--- config.mk ---
export PLATFORM = asap7
export DESIGN_NAME = period_meter
export DESIGN_NICKNAME = d
export VERILOG_FILES = /design/src/rtl/period_meter.sv
export SDC_FILE = /design/constraint.sdc
export NUM_CORES = 1
export LEC_CHECK = 0
export ABC_AREA = 1
export BUFFER_PORTS_ARGS = -buffer_cell BUFx2_ASAP7_75t_R
export CORE_MARGIN = 1
export CORE_UTILIZATION = 40
export CORNER = BC
export CTS_CLUSTER_SIZE = 14
export DETAILED_ROUTE_END_ITERATION = 8
export HOLD_SLACK_MARGIN = 5.0
export PLACE_DENSITY = 0.59
export SYNTH_ARGS = -nofsm -noshare
export SYNTH_HDL_FRONTEND = slang
export SYNTH_SLANG_ARGS = --single-unit
--- constraint.sdc ---
# times in ps, capacitances in fF
create_clock -name clk -period 190 [get_ports clk]
set_clock_uncertainty 15 [all_clocks]
set_input_delay 9.5 -clock clk [delete_from_list [all_inputs] [get_ports clk]]
set_output_delay 9.5 -clock clk [all_outputs]
set_load 2 [all_outputs]
--- src/rtl/period_meter.sv ---
// ---------------------------------------------------------------------------
// period_meter
//
// Recovers the period and high time of a slow square wave, counted in cycles
// of the fast system clock. This is the receiving end of a clock divider:
// the divider turns a cycle count into a toggling signal, and this block
// turns the toggling signal back into a cycle count. It lives entirely in
// the clk domain; sig_in is synchronized internally.
//
// Ports
//   clk         in   1      system clock, all logic on posedge
//   rst         in   1      synchronous, active-high reset
//   sig_in      in   1      asynchronous square wave to measure
//   enable      in   1      1 = measure, 0 = idle
//   period      out  CNT_W  clk cycles between the last two rising edges
//   high_time   out  CNT_W  clk cycles sig_in was high in that period
//   meas_valid  out  1      one-cycle pulse when period/high_time update
//   timeout     out  1      level: no rising edge within TIMEOUT cycles
//   busy        out  1      1 while in the MEASURE state
//
// Handshake: meas_valid is a one-cycle, push-only strobe with no ready.
// period and high_time are valid in the cycle meas_valid is high and hold
// their value until the next strobe or reset.
// ---------------------------------------------------------------------------
module period_meter #(
  parameter int unsigned CNT_W   = 32,
  parameter int unsigned TIMEOUT = 100000000
) (
  input  logic             clk,
  input  logic             rst,
  input  logic             sig_in,
  input  logic             enable,
  output logic [CNT_W-1:0] period,
  output logic [CNT_W-1:0] high_time,
  output logic             meas_valid,
  output logic             timeout,
  output logic             busy
);

  typedef enum logic [1:0] {
    ST_IDLE    = 2'd0,
    ST_ARM     = 2'd1,
    ST_MEASURE = 2'd2
  } state_e;

  localparam logic [CNT_W-1:0] TIMEOUT_C = CNT_W'(TIMEOUT);
  localparam logic [CNT_W-1:0] ONE_C     = CNT_W'(1);

  // Synchronizer (s1, s2) plus one history flop (s3) for edge detection.
  logic s1_q, s2_q, s3_q;

  state_e           state_q,   state_d;
  logic [CNT_W-1:0] cnt_q,     cnt_d;
  logic [CNT_W-1:0] hi_cap_q,  hi_cap_d;
  logic             hi_seen_q, hi_seen_d;
  logic [CNT_W-1:0] period_q,  period_d;
  logic [CNT_W-1:0] high_q,    high_d;
  logic             valid_q,   valid_d;
  logic             timeout_q, timeout_d;

  logic rise, fall;

  assign rise = s2_q & ~s3_q;
  assign fall = ~s2_q & s3_q;

  always_comb begin
    state_d   = state_q;
    cnt_d     = cnt_q;
    hi_cap_d  = hi_cap_q;
    hi_seen_d = hi_seen_q;
    period_d  = period_q;
    high_d    = high_q;
    valid_d   = 1'b0;
    timeout_d = timeout_q;

    if (!enable) begin
      // Any partial measurement is thrown away; results and timeout hold.
      state_d   = ST_IDLE;
      cnt_d     = '0;
      hi_seen_d = 1'b0;
    end else begin
      case (state_q)
        ST_IDLE: begin
          cnt_d   = '0;
          state_d = ST_ARM;
        end

        ST_ARM: begin
          cnt_d = '0;
          // The first rise only opens a measurement window; the count
          // starts at 1 so that the next rise sees the full period.
          if (rise) begin
            state_d   = ST_MEASURE;
            cnt_d     = ONE_C;
            hi_seen_d = 1'b0;
          end
        end

        ST_MEASURE: begin
          // rise is checked before the timeout limit so that a period of
          // exactly TIMEOUT cycles still produces a measurement.
          if (rise) begin
            period_d  = cnt_q;
            high_d    = hi_cap_q;
            valid_d   = 1'b1;
            timeout_d = 1'b0;
            cnt_d     = ONE_C;
            hi_seen_d = 1'b0;
          end else if (cnt_q >= TIMEOUT_C) begin
            timeout_d = 1'b1;
            state_d   = ST_ARM;
            cnt_d     = '0;
          end else begin
            cnt_d = cnt_q + ONE_C;
            // Only the first fall after a rise marks the end of high time.
            if (fall && !hi_seen_q) begin
              hi_cap_d  = cnt_q;
              hi_seen_d = 1'b1;
            end
          end
        end

        default: begin
          state_d = ST_IDLE;
          cnt_d   = '0;
        end
      endcase
    end
  end

  always_ff @(posedge clk) begin
    if (rst) begin
      s1_q      <= 1'b0;
      s2_q      <= 1'b0;
      s3_q      <= 1'b0;
      state_q   <= ST_IDLE;
      cnt_q     <= '0;
      hi_cap_q  <= '0;
      hi_seen_q <= 1'b0;
      period_q  <= '0;
      high_q    <= '0;
      valid_q   <= 1'b0;
      timeout_q <= 1'b0;
    end else begin
      s1_q      <= sig_in;
      s2_q      <= s1_q;
      s3_q      <= s2_q;
      state_q   <= state_d;
      cnt_q     <= cnt_d;
      hi_cap_q  <= hi_cap_d;
      hi_seen_q <= hi_seen_d;
      period_q  <= period_d;
      high_q    <= high_d;
      valid_q   <= valid_d;
      timeout_q <= timeout_d;
    end
  end

  assign period     = period_q;
  assign high_time  = high_q;
  assign meas_valid = valid_q;
  assign timeout    = timeout_q;
  assign busy       = (state_q == ST_MEASURE);

endmodule

# Word level (Yosys, flattened, before mapping)
# Index checks and enable logic that the tools add are counted.
# classes
addsub	1
mul	0
div	0
magnitude_cmp	1
n_eq_ne	7
shifts	0
muxes	16
n_bitwise	8
n_reduce_logical	12
# op_table
operator	count
$mux 32	2
$pmux 32 s2	1
$add 32x1->32 const B	1
$ge 32x27->1 const B	1
$reduce_and 3->1	3
$mux 1	8
$mux 2	3
$not 1->1	6
$pmux 2 s3	1
$reduce_and 5->1	1
$ne 2x2->1 const B	2
$reduce_and 4->1	1
$reduce_bool 2->1	2
$ne 3x1->1 const B	1
$ne 3x3->1 const B	1
$reduce_or 3->1	1
$and 1x1->1	2
$eq 2x1->1 const B	1
$eq 2x2->1 const B	1
$logic_not 2->1	1
$ne 2x1->1 const B	1
$pmux 1 s2	1
$reduce_or 2->1	1
$logic_and 1x1->1	1
$logic_not 1->1	1
# word_totals
ff_bits	136
latchBits	0
mem_bits_rw	0
romBits	0
in_bits	4
out_inout_bits	67
mem_count	0

# Depth between registers and ports, before layout
# Gate-level depths: netlist of run 1.
# logic_depth
depth_word	7
depth_mapped	10
ltp_nobuf	9

# Least setup slack after synthesis of run 1
# No wires, ideal clock.
# synth_timing
path_type	register -> register
from	reg cnt_q[17]
to	reg cnt_q[26]
arrival_ps	184.8
path_slack_ps	-24.8
stages_incl_launch_ff	11
n_path_buf	1
cell_sequence	DFFHQNx1 INVx2 NOR2x1 NAND2x1 NOR2x1 AOI21x1 NOR2x2 NOR2x2 NAND2x2 BUFx12f AOI21x1
# synth_between
elab_chain_cells	4
elab_cells_between_ends	5
# synth_lines
item	line_no	text
from (decl)	53	logic [CNT_W-1:0] cnt_q, cnt_d;
from (signal assigned)	149	cnt_q <= cnt_d;
$add 32x1->32 / $ge 32x27->1 (equally long branches)	114, 109	
$mux 32 *	109	end else if (cnt_q >= TIMEOUT_C) begin
$mux 32 *	102	if (rise) begin
$pmux 32 s2 *	82	case (state_q)
# Mark *: on every way between the ends. The rest lies on a longest branch, timed or not.
# A chain may end at the register's enable or synchronous reset.

# Worst setup path after layout of run 1
# layout_timing
from	reg cnt_q[19]
to	reg hi_cap_q[5]
# layout_between
elab_chain_cells	3
# layout_lines
item	line_no	text
$ge 32x27->1	109	
$not 1->1 (no source line)	n/a	
$reduce_and 5->1 (no source line)	n/a	
to (signal assigned)	150	hi_cap_q <= hi_cap_d;
to (decl)	54	logic [CNT_W-1:0] hi_cap_q, hi_cap_d;
# Every way passes these cells.

==> results of run 1 <==
-- metrics by stage --
step | power [uW] | area [um2] | hold WS [ps] | std cells
6_report | 2270 | 100 | 13.3 | 856
5_1_grt | 2310 | 100 | 15.6 | 856
4_1_cts | 2280 | 99.6 | 11.9 | 853
3_5_place_dp | 1000 | 91.9 | 8.97 | 806
3_3_place_gp | 1000 | 91.9 | 9.43 | 806
2_1_floorplan | 1000 | 79.9 | -3.35 | 597
-- worst max-delay path: cells and delay by family (launching register included) --
family	cells	cell delay (ps)
AO/OA/AOI/OAI	4	52
flip-flops	1	50
AND/OR/NAND/NOR	2	25
buffers and inverters	2	35
-- cells in the mapped netlist, types with 6 or more instances --
| cell type | n | share of area [%] |
|---|---|---|
| OAI21x1 | 32 | 4.7 |
| XOR2x2 | 11 | 2.2 |
| INVx1 | 121 | 6.7 |
| NAND2x1 | 22 | 2.4 |
| DFFHQNx1 | 116 | 43 |
| AOI21x1 | 32 | 4.7 |
| BUFx6f | 6 | 1.1 |
| BUFx2 | 33 | 3.0 |
| NAND3x1 | 46 | 9.3 |
| NOR2x1 | 37 | 4.1 |
| INVx2 | 7 | 0.52 |
| AND3x1 | 11 | 1.2 |
| NOR2x2 | 15 | 2.8 |
| AO32x1 | 54 | 8.0 |
| AND2x2 | 17 | 1.9 |
| AO21x1 | 7 | 0.78 |
-- power breakdown --
| group | switching (uW) | total, uW | leakage, uW | internal (uW) |
|---|---|---|---|---|
| combinational | 37.7 | 55.9 | 0.0440 | 18.2 |
| clock | 394 | 1290 | 0.00588 | 893 |
| sequential | 1.17 | 926 | 0.0193 | 925 |
| total | 432 | 2270 | 0.0692 | 1840 |
-- logic make-up (layout without fill, tap and decap cells) --
| logic type | after synthesis | in the layout | share of synthesized area [%] |
|---|---|---|---|
| buf+inv | 171 | 328 | 12.2 |
| simple gates | 160 | 160 | 23.9 |
| flops | 116 | 116 | 42.9 |
| compound gates | 128 | 128 | 18.6 |
| xor+xnor | 12 | 12 | 2.44 |
| other cells | 1 | 10 | 0.0554 |
-- layout by cell type, fill, tap and decap left out, drive strengths merged, types with 7 or more instances in the layout --
cell    synthesis  layout
AOI21          32      32
BUF            43     198
TIELO           1      10
NAND3          46      46
AND3           11      11
NOR2           52      52
AO21            7       7
OAI21          32      32
XOR2           11      11
NAND2          24      24
INV           128     130
AND2           18      18
DFFHQN        116     116
AO32           54      54
-- layer usage --
layer / global-route usage (%) / routed length (um)
M5: 2.62 / 53
M2: 17.1 / 634
M4: 2.16 / 90
M6: 0 / 0
M3: 14.3 / 736
M7: 0 / 0
-- state kept, by name, summed over array words and instances (netlist names), 2 cells and up --
name	count
state_q	2
cnt_q	27
hi_cap_q	27
period	27
high_time	27
-- area by class of cell --
type	count	area (um2)	area share, %
clock inverter	2	0.146	0.146
multi-input combinational	300	36.2	36.1
tie	10	0.437	0.437
inverter	128	5.76	5.75
timing repair buffer	168	14.7	14.6
tap	102	2.97	2.97
clock buffer	30	6.11	6.10
sequential	116	33.9	33.8
-- path summary, 6_finish.rpt --
path | start | slack, ps | endpoint
worst min register to register | s1_q$_SDFF_PP0_ | 17 | s2_q$_SDFF_PP0_
worst min-delay path | rst | 13 | hi_cap_q[15]$_SDFFE_PP0P_
worst max-delay path | cnt_q[19]$_SDFF_PP0_ | -12 | hi_cap_q[5]$_SDFFE_PP0P_
worst max register to register | cnt_q[19]$_SDFF_PP0_ | -12 | hi_cap_q[5]$_SDFFE_PP0P_
-- repair_timing --
item	CTS	global route
endpoints found under the setup margin	55	63
pin swaps	4	2
resized for setup	4	7
hold endpoints to repair	91	0
setup buffers	0	3
hold buffers	15	0
==> results.cfg, run 1 <==
[die]
num_rows = 51
die_w_um = 16.0
coreArea_um2 = 193
dieHeight_um = 16.0
die-area_um2 = 257
ios = 71
initial_utilization_pct = 41.0

[global_routing]
grt_max_degree = 39
grt_first_pass_wirelength_mm = 2.48
overflow = 0
grt_pass1_vias = 5052
grt_usage_pct = 7.41

[worst_setup_path]
slowest_delay_ps = 50
cp.required_ps = 221
worstPathArrival_ps = 232
rr_worst_depth = 8
path_cells = INVx2, NOR2x1, NAND2x1, AOI21x1, OAI21x1, BUFx6f, OAI21x1, AOI21x1
start_kind = flop
crit_slowest_cell = DFFHQNx2
crit_path_max_fanout = 17
endpoint_kind = flop
path_class = flop to flop

[yosys]
syn_avg_cell_area_um2 = 0.134
yosysWarnings = 1
ys_ff_latch = 116
synthFlopType = DFFHQNx1
synth.distinct_cells = 28
async_flop_share_pct = 0
syn_inst = 588
netlist_area_um2 = 78.9
yosysSeqAreaShare_pct = 42.9

[cells_and_area]
drive_gt1_share_pct = 36.6
num-fill-cells = 996
antenna_cells = 0
area_delta_synth_final_pct = 26.9
final_core_util_pct = 52.0
nets = 745

[drt]
via_count = 5334
postRouteAntennaNets = 0
wire_per_inst_um = 1.77
drt_iter0_markers = 143
drc_errors = 0
drt_pass1_iterations = 3
wl_mm = 1.52
avgViaCountPerCell = 6.23

[clock_network]
cts_tree = done
clk_latency_ps = 61
cts_buffer_depth = 2
cts_root_buf = BUFx4
clk_pin_slew_ps = 11
htreeDepth = 4
cts-buffers-inserted = 17
clock_sinks = 116

[sta]
finalWorstSetupSlack_ps = -11.6
min_period_ps = 202
tightest_slew_ps = 92.4
maxSlewHeadroom_pct = 71.1
rsz0062_at_grt = true
drv_slew = 0
finalCritPeriodShare_pct = 106
setup_viol_count_final = 53
tns_ps = -465
finalHoldViolations = 0
max_clock_freq_ghz = 4.96

[power_and_ir_drop]
p_per_area_mw_per_mm2 = 22600
p_leak_uw = 0.0692
ir_drop_mv = 7.01

[flow_run]
cap_violations = 0

[place]
gp_congestion = 0.529
post-dp-hpwl_mm = 1.19
dpl_worst_slack_ps = -13.0
io_buffers = 60

[status]
status = finished with violations
violations = negative setup slack

[hold_path]
whs_path_depth = 6
min-delay-path-class = input pin to flop
Note: power is estimated with default switching activity, not from simulation.
==> run 2, diff against run 1 <==
- MAX_ROUTING_LAYER: default -> M5
- RECOVER_POWER: default -> 50
==> results.cfg, run 2 (synthesis results as in run 1) <==
[worst_setup_path]
crit_path_max_fanout = 4
path_buf_inv = 2
endpoint_kind = flop
cp.required_ps = 225
path_delay_family = simple AND/OR/NAND/NOR gates
worstPathArrival_ps = 238
path_cells = INVx2, NOR2x1, NAND2x1, NOR2x1, AOI21x1, NOR2x2, NOR2x2, NAND2x2, BUFx6f, AOI21x1
path_class = flop to flop
slowest_delay_ps = 49
crit_slowest_cell = DFFHQNx2
start_kind = flop

[drt]
drt_pass1_iterations = 4
postRouteAntennaNets = 0
wl_m2_um = 634
routed-wl-m4_um = 84
via_count = 5369
routed-wl-m3_um = 740
drt_iter0_markers = 133
wl_mm = 1.52
avgViaCountPerCell = 6.27
drc_errors = 0
wire_per_inst_um = 1.77

[sta]
finalWorstSetupSlack_ps = -12.5
tightest_slew_ps = 91.4
drv_slew = 0
min_period_ps = 203
maxSlewHeadroom_pct = 71.4
max_clock_freq_ghz = 4.94
rsz0062_at_grt = true
tns_ps = -476
finalCritPeriodShare_pct = 107
finalHoldViolations = 0
setup_viol_count_final = 56

[place]
dpl_cell_area_um2 = 92.0
post-dp-hpwl_mm = 1.17
gp_congestion = 0.562
place_inst = 806
io_buffers = 60

[clock_network]
clock_sinks = 116
clk_latency_ps = 61
cts_buffer_depth = 2
htreeDepth = 4
cts-buffers-inserted = 17
cts_root_buf = BUFx4
clk_pin_slew_ps = 11
cts_tree = done

[power_and_ir_drop]
ir_drop_mv = 7.21
p_leak_uw = 0.0696
p_per_area_mw_per_mm2 = 22000

[die]
coreArea_um2 = 193
die_w_um = 16.0
ios = 71
die-area_um2 = 257
num_rows = 51
dieHeight_um = 16.0
initial_utilization_pct = 41.0

[global_routing]
grt_first_pass_wirelength_mm = 2.49
grt_usage_pct = 9.67
overflow = 0
grt_pass1_vias = 5084
grt_max_degree = 39

[cells_and_area]
nets = 745
drive_gt1_share_pct = 37.5
multiInputGateArea_um2 = 36.9
fin_area_um2 = 101
final_core_util_pct = 52.3
final_cell_mix = INVx1, DFFHQNx1, BUFx2
area_delta_synth_final_pct = 27.6
seqCellArea_um2 = 33.9
num-fill-cells = 968
antenna_cells = 0
stdcell_count = 856
layout_commonest_cell = INVx1

[status]
violations = negative setup slack
status = finished with violations

[flow_run]
cap_violations = 0

[hold_path]
min-delay-path-class = input pin to flop
[run 2: cell count changes in the layout (fill, tap and decap cells not counted)]
cell and delta:
BUFx6f +2, BUFx12 +3, BUFx4f -1, NAND3x1 -5
NOR3x2 -1, INVx3 +1, BUFx3 -3, NOR3x1 +1
NOR2x1 -3, BUFx24 -2, NOR2x2 +3, NAND3x2 +5
[run 2: power breakdown]
part           total [uW]  switching (uW)  internal (uW)
logic                56.6            38.5           18.1
clock network        1230             393            841
registers             926            1.21            925
[run 2: what timing repair did]
item,CTS,global route
cloned,0,0
pin swaps,9,2
hold endpoints to repair,91,0
resized for setup,12,7
setup endpoints to repair,55,87
setup buffers,1,2
hold buffers,15,0
[run 2: worst paths after layout]
kind / startpoint / endpoint / slack [ps] / cells past startpoint
hold reg to reg: s1_q$_SDFF_PP0_ / s2_q$_SDFF_PP0_ / 17 / 1
setup / recovery: cnt_q[17]$_SDFF_PP0_ / cnt_q[26]$_SDFF_PP0_ / -13 / 10
setup reg to reg: cnt_q[17]$_SDFF_PP0_ / cnt_q[26]$_SDFF_PP0_ / -13 / 10
hold / removal: rst / hi_cap_q[15]$_SDFFE_PP0P_ / 13 / 6
[run 2: per-stage QoR]
stage                     power, uW  hold WS, ps  worst slack, ps
after floorplan                1000        -3.35            -22.0
after global placement         1000         9.62            -10.4
after detailed placement       1000         9.02            -12.9
after CTS                      2230         12.2            -12.0
after global routing           2260         16.3            -18.5
final                          2220         13.0            -12.5
[run 2: cell type report]
cell class	count	share of cell area, %
Multi-Input combinational cell	300	36.6
Sequential cell	116	33.7
Timing Repair Buffer	168	14.7
Inverter	128	5.72
Clock buffer	29	5.71
Tap cell	102	2.95
Tie cell	10	0.434
Clock inverter	3	0.217
[run 2: worst reg2reg max path, stage delays in order, from the launching register on]
cell and delay, ps:
DFFHQNx2 49, INVx2 11, NOR2x1 9, NAND2x1 10, NOR2x1 9, AOI21x1 19
NOR2x2 14, NOR2x2 14, NAND2x2 13, BUFx6f 19, AOI21x1 11
[run 2: per-layer routing]
layer	GRT usage, %	vias up	share of wire (%)
M1	-	2193	-
M2	17.4	2904	42
M3	14.2	210	49
M4	2.06	62	5.5
M5	2.62	0	3.7
M6	-	0	0
M7	-	-	0
==> run 3, diff against run 2 <==
- ABC_AREA: 1 -> 0
- PLACE_DENSITY: 0.59 -> 0.6
==> results.cfg, run 3 <==
[status]
status = finished with violations
violations = negative setup slack

[cells_and_area]
multiInputGateArea_um2 = 30.8
area_delta_synth_final_pct = 28.9
stdcell_count = 762
seqCellArea_um2 = 33.8
num-fill-cells = 888
nets = 655
final_core_util_pct = 52.1
layout_commonest_cell = DFFHQNx1
final_cell_mix = DFFHQNx1, BUFx2, NAND2x1
antenna_cells = 0
drive_gt1_share_pct = 47.9
fin_area_um2 = 91.6

[drt]
wire_per_inst_um = 1.76
wl_mm = 1.34
routed-wl-m3_um = 628
avgViaCountPerCell = 6.32
drc_errors = 0
postRouteAntennaNets = 0
drt_pass1_iterations = 5
drt_iter0_markers = 110
via_count = 4818
wl_m2_um = 576
routed-wl-m4_um = 93

[sta]
setup_viol_count_final = 55
finalWorstSetupSlack_ps = -39.0
maxSlewHeadroom_pct = 61.3
min_period_ps = 229
tightest_slew_ps = 124
whs_ps = 15.2
drv_slew = 0
max_clock_freq_ghz = 4.37
finalCritPeriodShare_pct = 121
rsz0062_at_grt = true
finalHoldViolations = 0

[yosys]
yosysTopAreaCell = DFFHQNx1
syn_avg_cell_area_um2 = 0.140
yosysSeqAreaShare_pct = 47.6
synthFlopType = DFFHQNx1
ys_ff_latch = 116
yosysMostFrequentCell = DFFHQNx1
async_flop_share_pct = 0
synth_commonest_cells = DFFHQNx1, NAND2x1, INVx1
yosysTopAreaCellShare_pct = 47.6
yosysWarnings = 1
synth.distinct_cells = 29
synth_area_leaders = DFFHQNx1, OA211x2, NAND2x1
netlist_area_um2 = 71.1
syn_inst = 509

[global_routing]
grt_first_pass_wirelength_mm = 2.17
grt_max_degree = 58
grt_pass1_vias = 4486
overflow = 0
grt_usage_pct = 9.57

[worst_setup_path]
worstPathArrival_ps = 269
crit_path_max_fanout = 8
cp.required_ps = 230
crit_end = cnt_q[25]$_SDFF_PP0_
endpoint_kind = flop
start_kind = flop
path_class = flop to flop
r2r_end = cnt_q[25]$_SDFF_PP0_
r2r-start = cnt_q[1]$_SDFF_PP0_
startpoint = cnt_q[1]$_SDFF_PP0_
reg2reg_slack_ps = -39
rr_worst_depth = 6

[power_and_ir_drop]
ir_drop_mv = 8.10
power_uw = 2350
p_per_area_mw_per_mm2 = 25700
p_leak_uw = 0.0688

[die]
coreArea_um2 = 176
num_rows = 49
dieHeight_um = 15.3
ios = 71
initial_utilization_pct = 40.5
die-area_um2 = 235
die_w_um = 15.3

[place]
place_inst = 701
io_buffers = 60
dpl_cell_area_um2 = 82.3
gp_congestion = 0.612
post-dp-hpwl_um = 958

[clock_network]
cts_root_buf = BUFx4
cts-buffers-inserted = 17
clk_latency_ps = 62
clk_pin_slew_ps = 10
cts_buffer_depth = 2
clock_sinks = 116
cts_tree = done
htreeDepth = 4

[hold_path]
min-delay-path-class = input pin to flop

[flow_run]
cap_violations = 0
## run 3: cell count changes in the layout (fill, tap and decap cells not counted), moves of 32 or more
cell,change
NAND3x1,-39
NAND2x1,+48
INVx1,-54
AOI21x1,-32
OA211x2,+56
AO32x1,-53
## run 3: where the power goes
part	internal, uW	switching, uW
Sequential	925	1.32
Clock	968	417
Combinational	15.7	25.5
## run 3: stage by stage
stage          TNS, ps  setup slack (ps)
2_1_floorplan    -1544             -64.0
5_1_grt          -1402             -41.5
4_1_cts          -1140             -37.0
6_report         -1187             -39.0
3_3_place_gp      -903             -42.1
3_5_place_dp      -924             -44.0
## run 3: cell families after synthesis
| logic type | after synthesis | share of synthesized area (%) |
|---|---|---|
| buffers and inverters | 113 | 9.27 |
| flip-flops | 116 | 47.6 |
| XOR/XNOR | 7 | 1.58 |
| AO/OA/AOI/OAI | 104 | 20.3 |
| AND/OR/NAND/NOR | 168 | 21.2 |
| other | 1 | 0.0615 |
## run 3: what timing repair did
item	CTS	global route
resized for setup	13	0
hold buffers	16	0
pin swaps	8	5
endpoints found under the hold margin	36	0
setup endpoints to repair	55	57
cloned	5	0
setup buffers	3	5
## run 3: worst max-delay path: stages, from the launching register on
cell      delay (ps)
DFFHQNx1          37
OR5x1             37
OR5x2             51
OR3x2             33
BUFx3             16
OR3x1             20
AND3x1            12
## run 3: per-layer routing
layer	global-route usage (%)	vias up	share of wire, %
M6	-	0	0
M3	13.7	179	47
M4	3.08	50	6.9
M7	-	-	0
M5	2.49	0	3.1
M2	16.8	2605	43
M1	-	1984	-
## run 3: how the worst min path moves through the flow
stage / startpoint / to / slack, ps / depth (start not counted)
floorplan: sig_in / s1_q$_SDFF_PP0_ / -3 / 1
global placement: sig_in / s1_q$_SDFF_PP0_ / 8 / 2
detailed placement: sig_in / s1_q$_SDFF_PP0_ / 9 / 2
CTS: rst / s2_q$_SDFF_PP0_ / 7 / 6
global route: enable / hi_seen_q$_SDFFE_PP0P_ / 12 / 7
finish: enable / hi_seen_q$_SDFFE_PP0P_ / 15 / 7
## run 3: layout make-up
class / count / area share, %
sequential: 116 / 36.9
inverter: 65 / 3.12
timing repair buffer: 162 / 15.3
tie: 10 / 0.477
clock inverter: 5 / 0.446
clock buffer: 27 / 6.96
multi-input combinational: 279 / 33.6
tap: 98 / 3.12
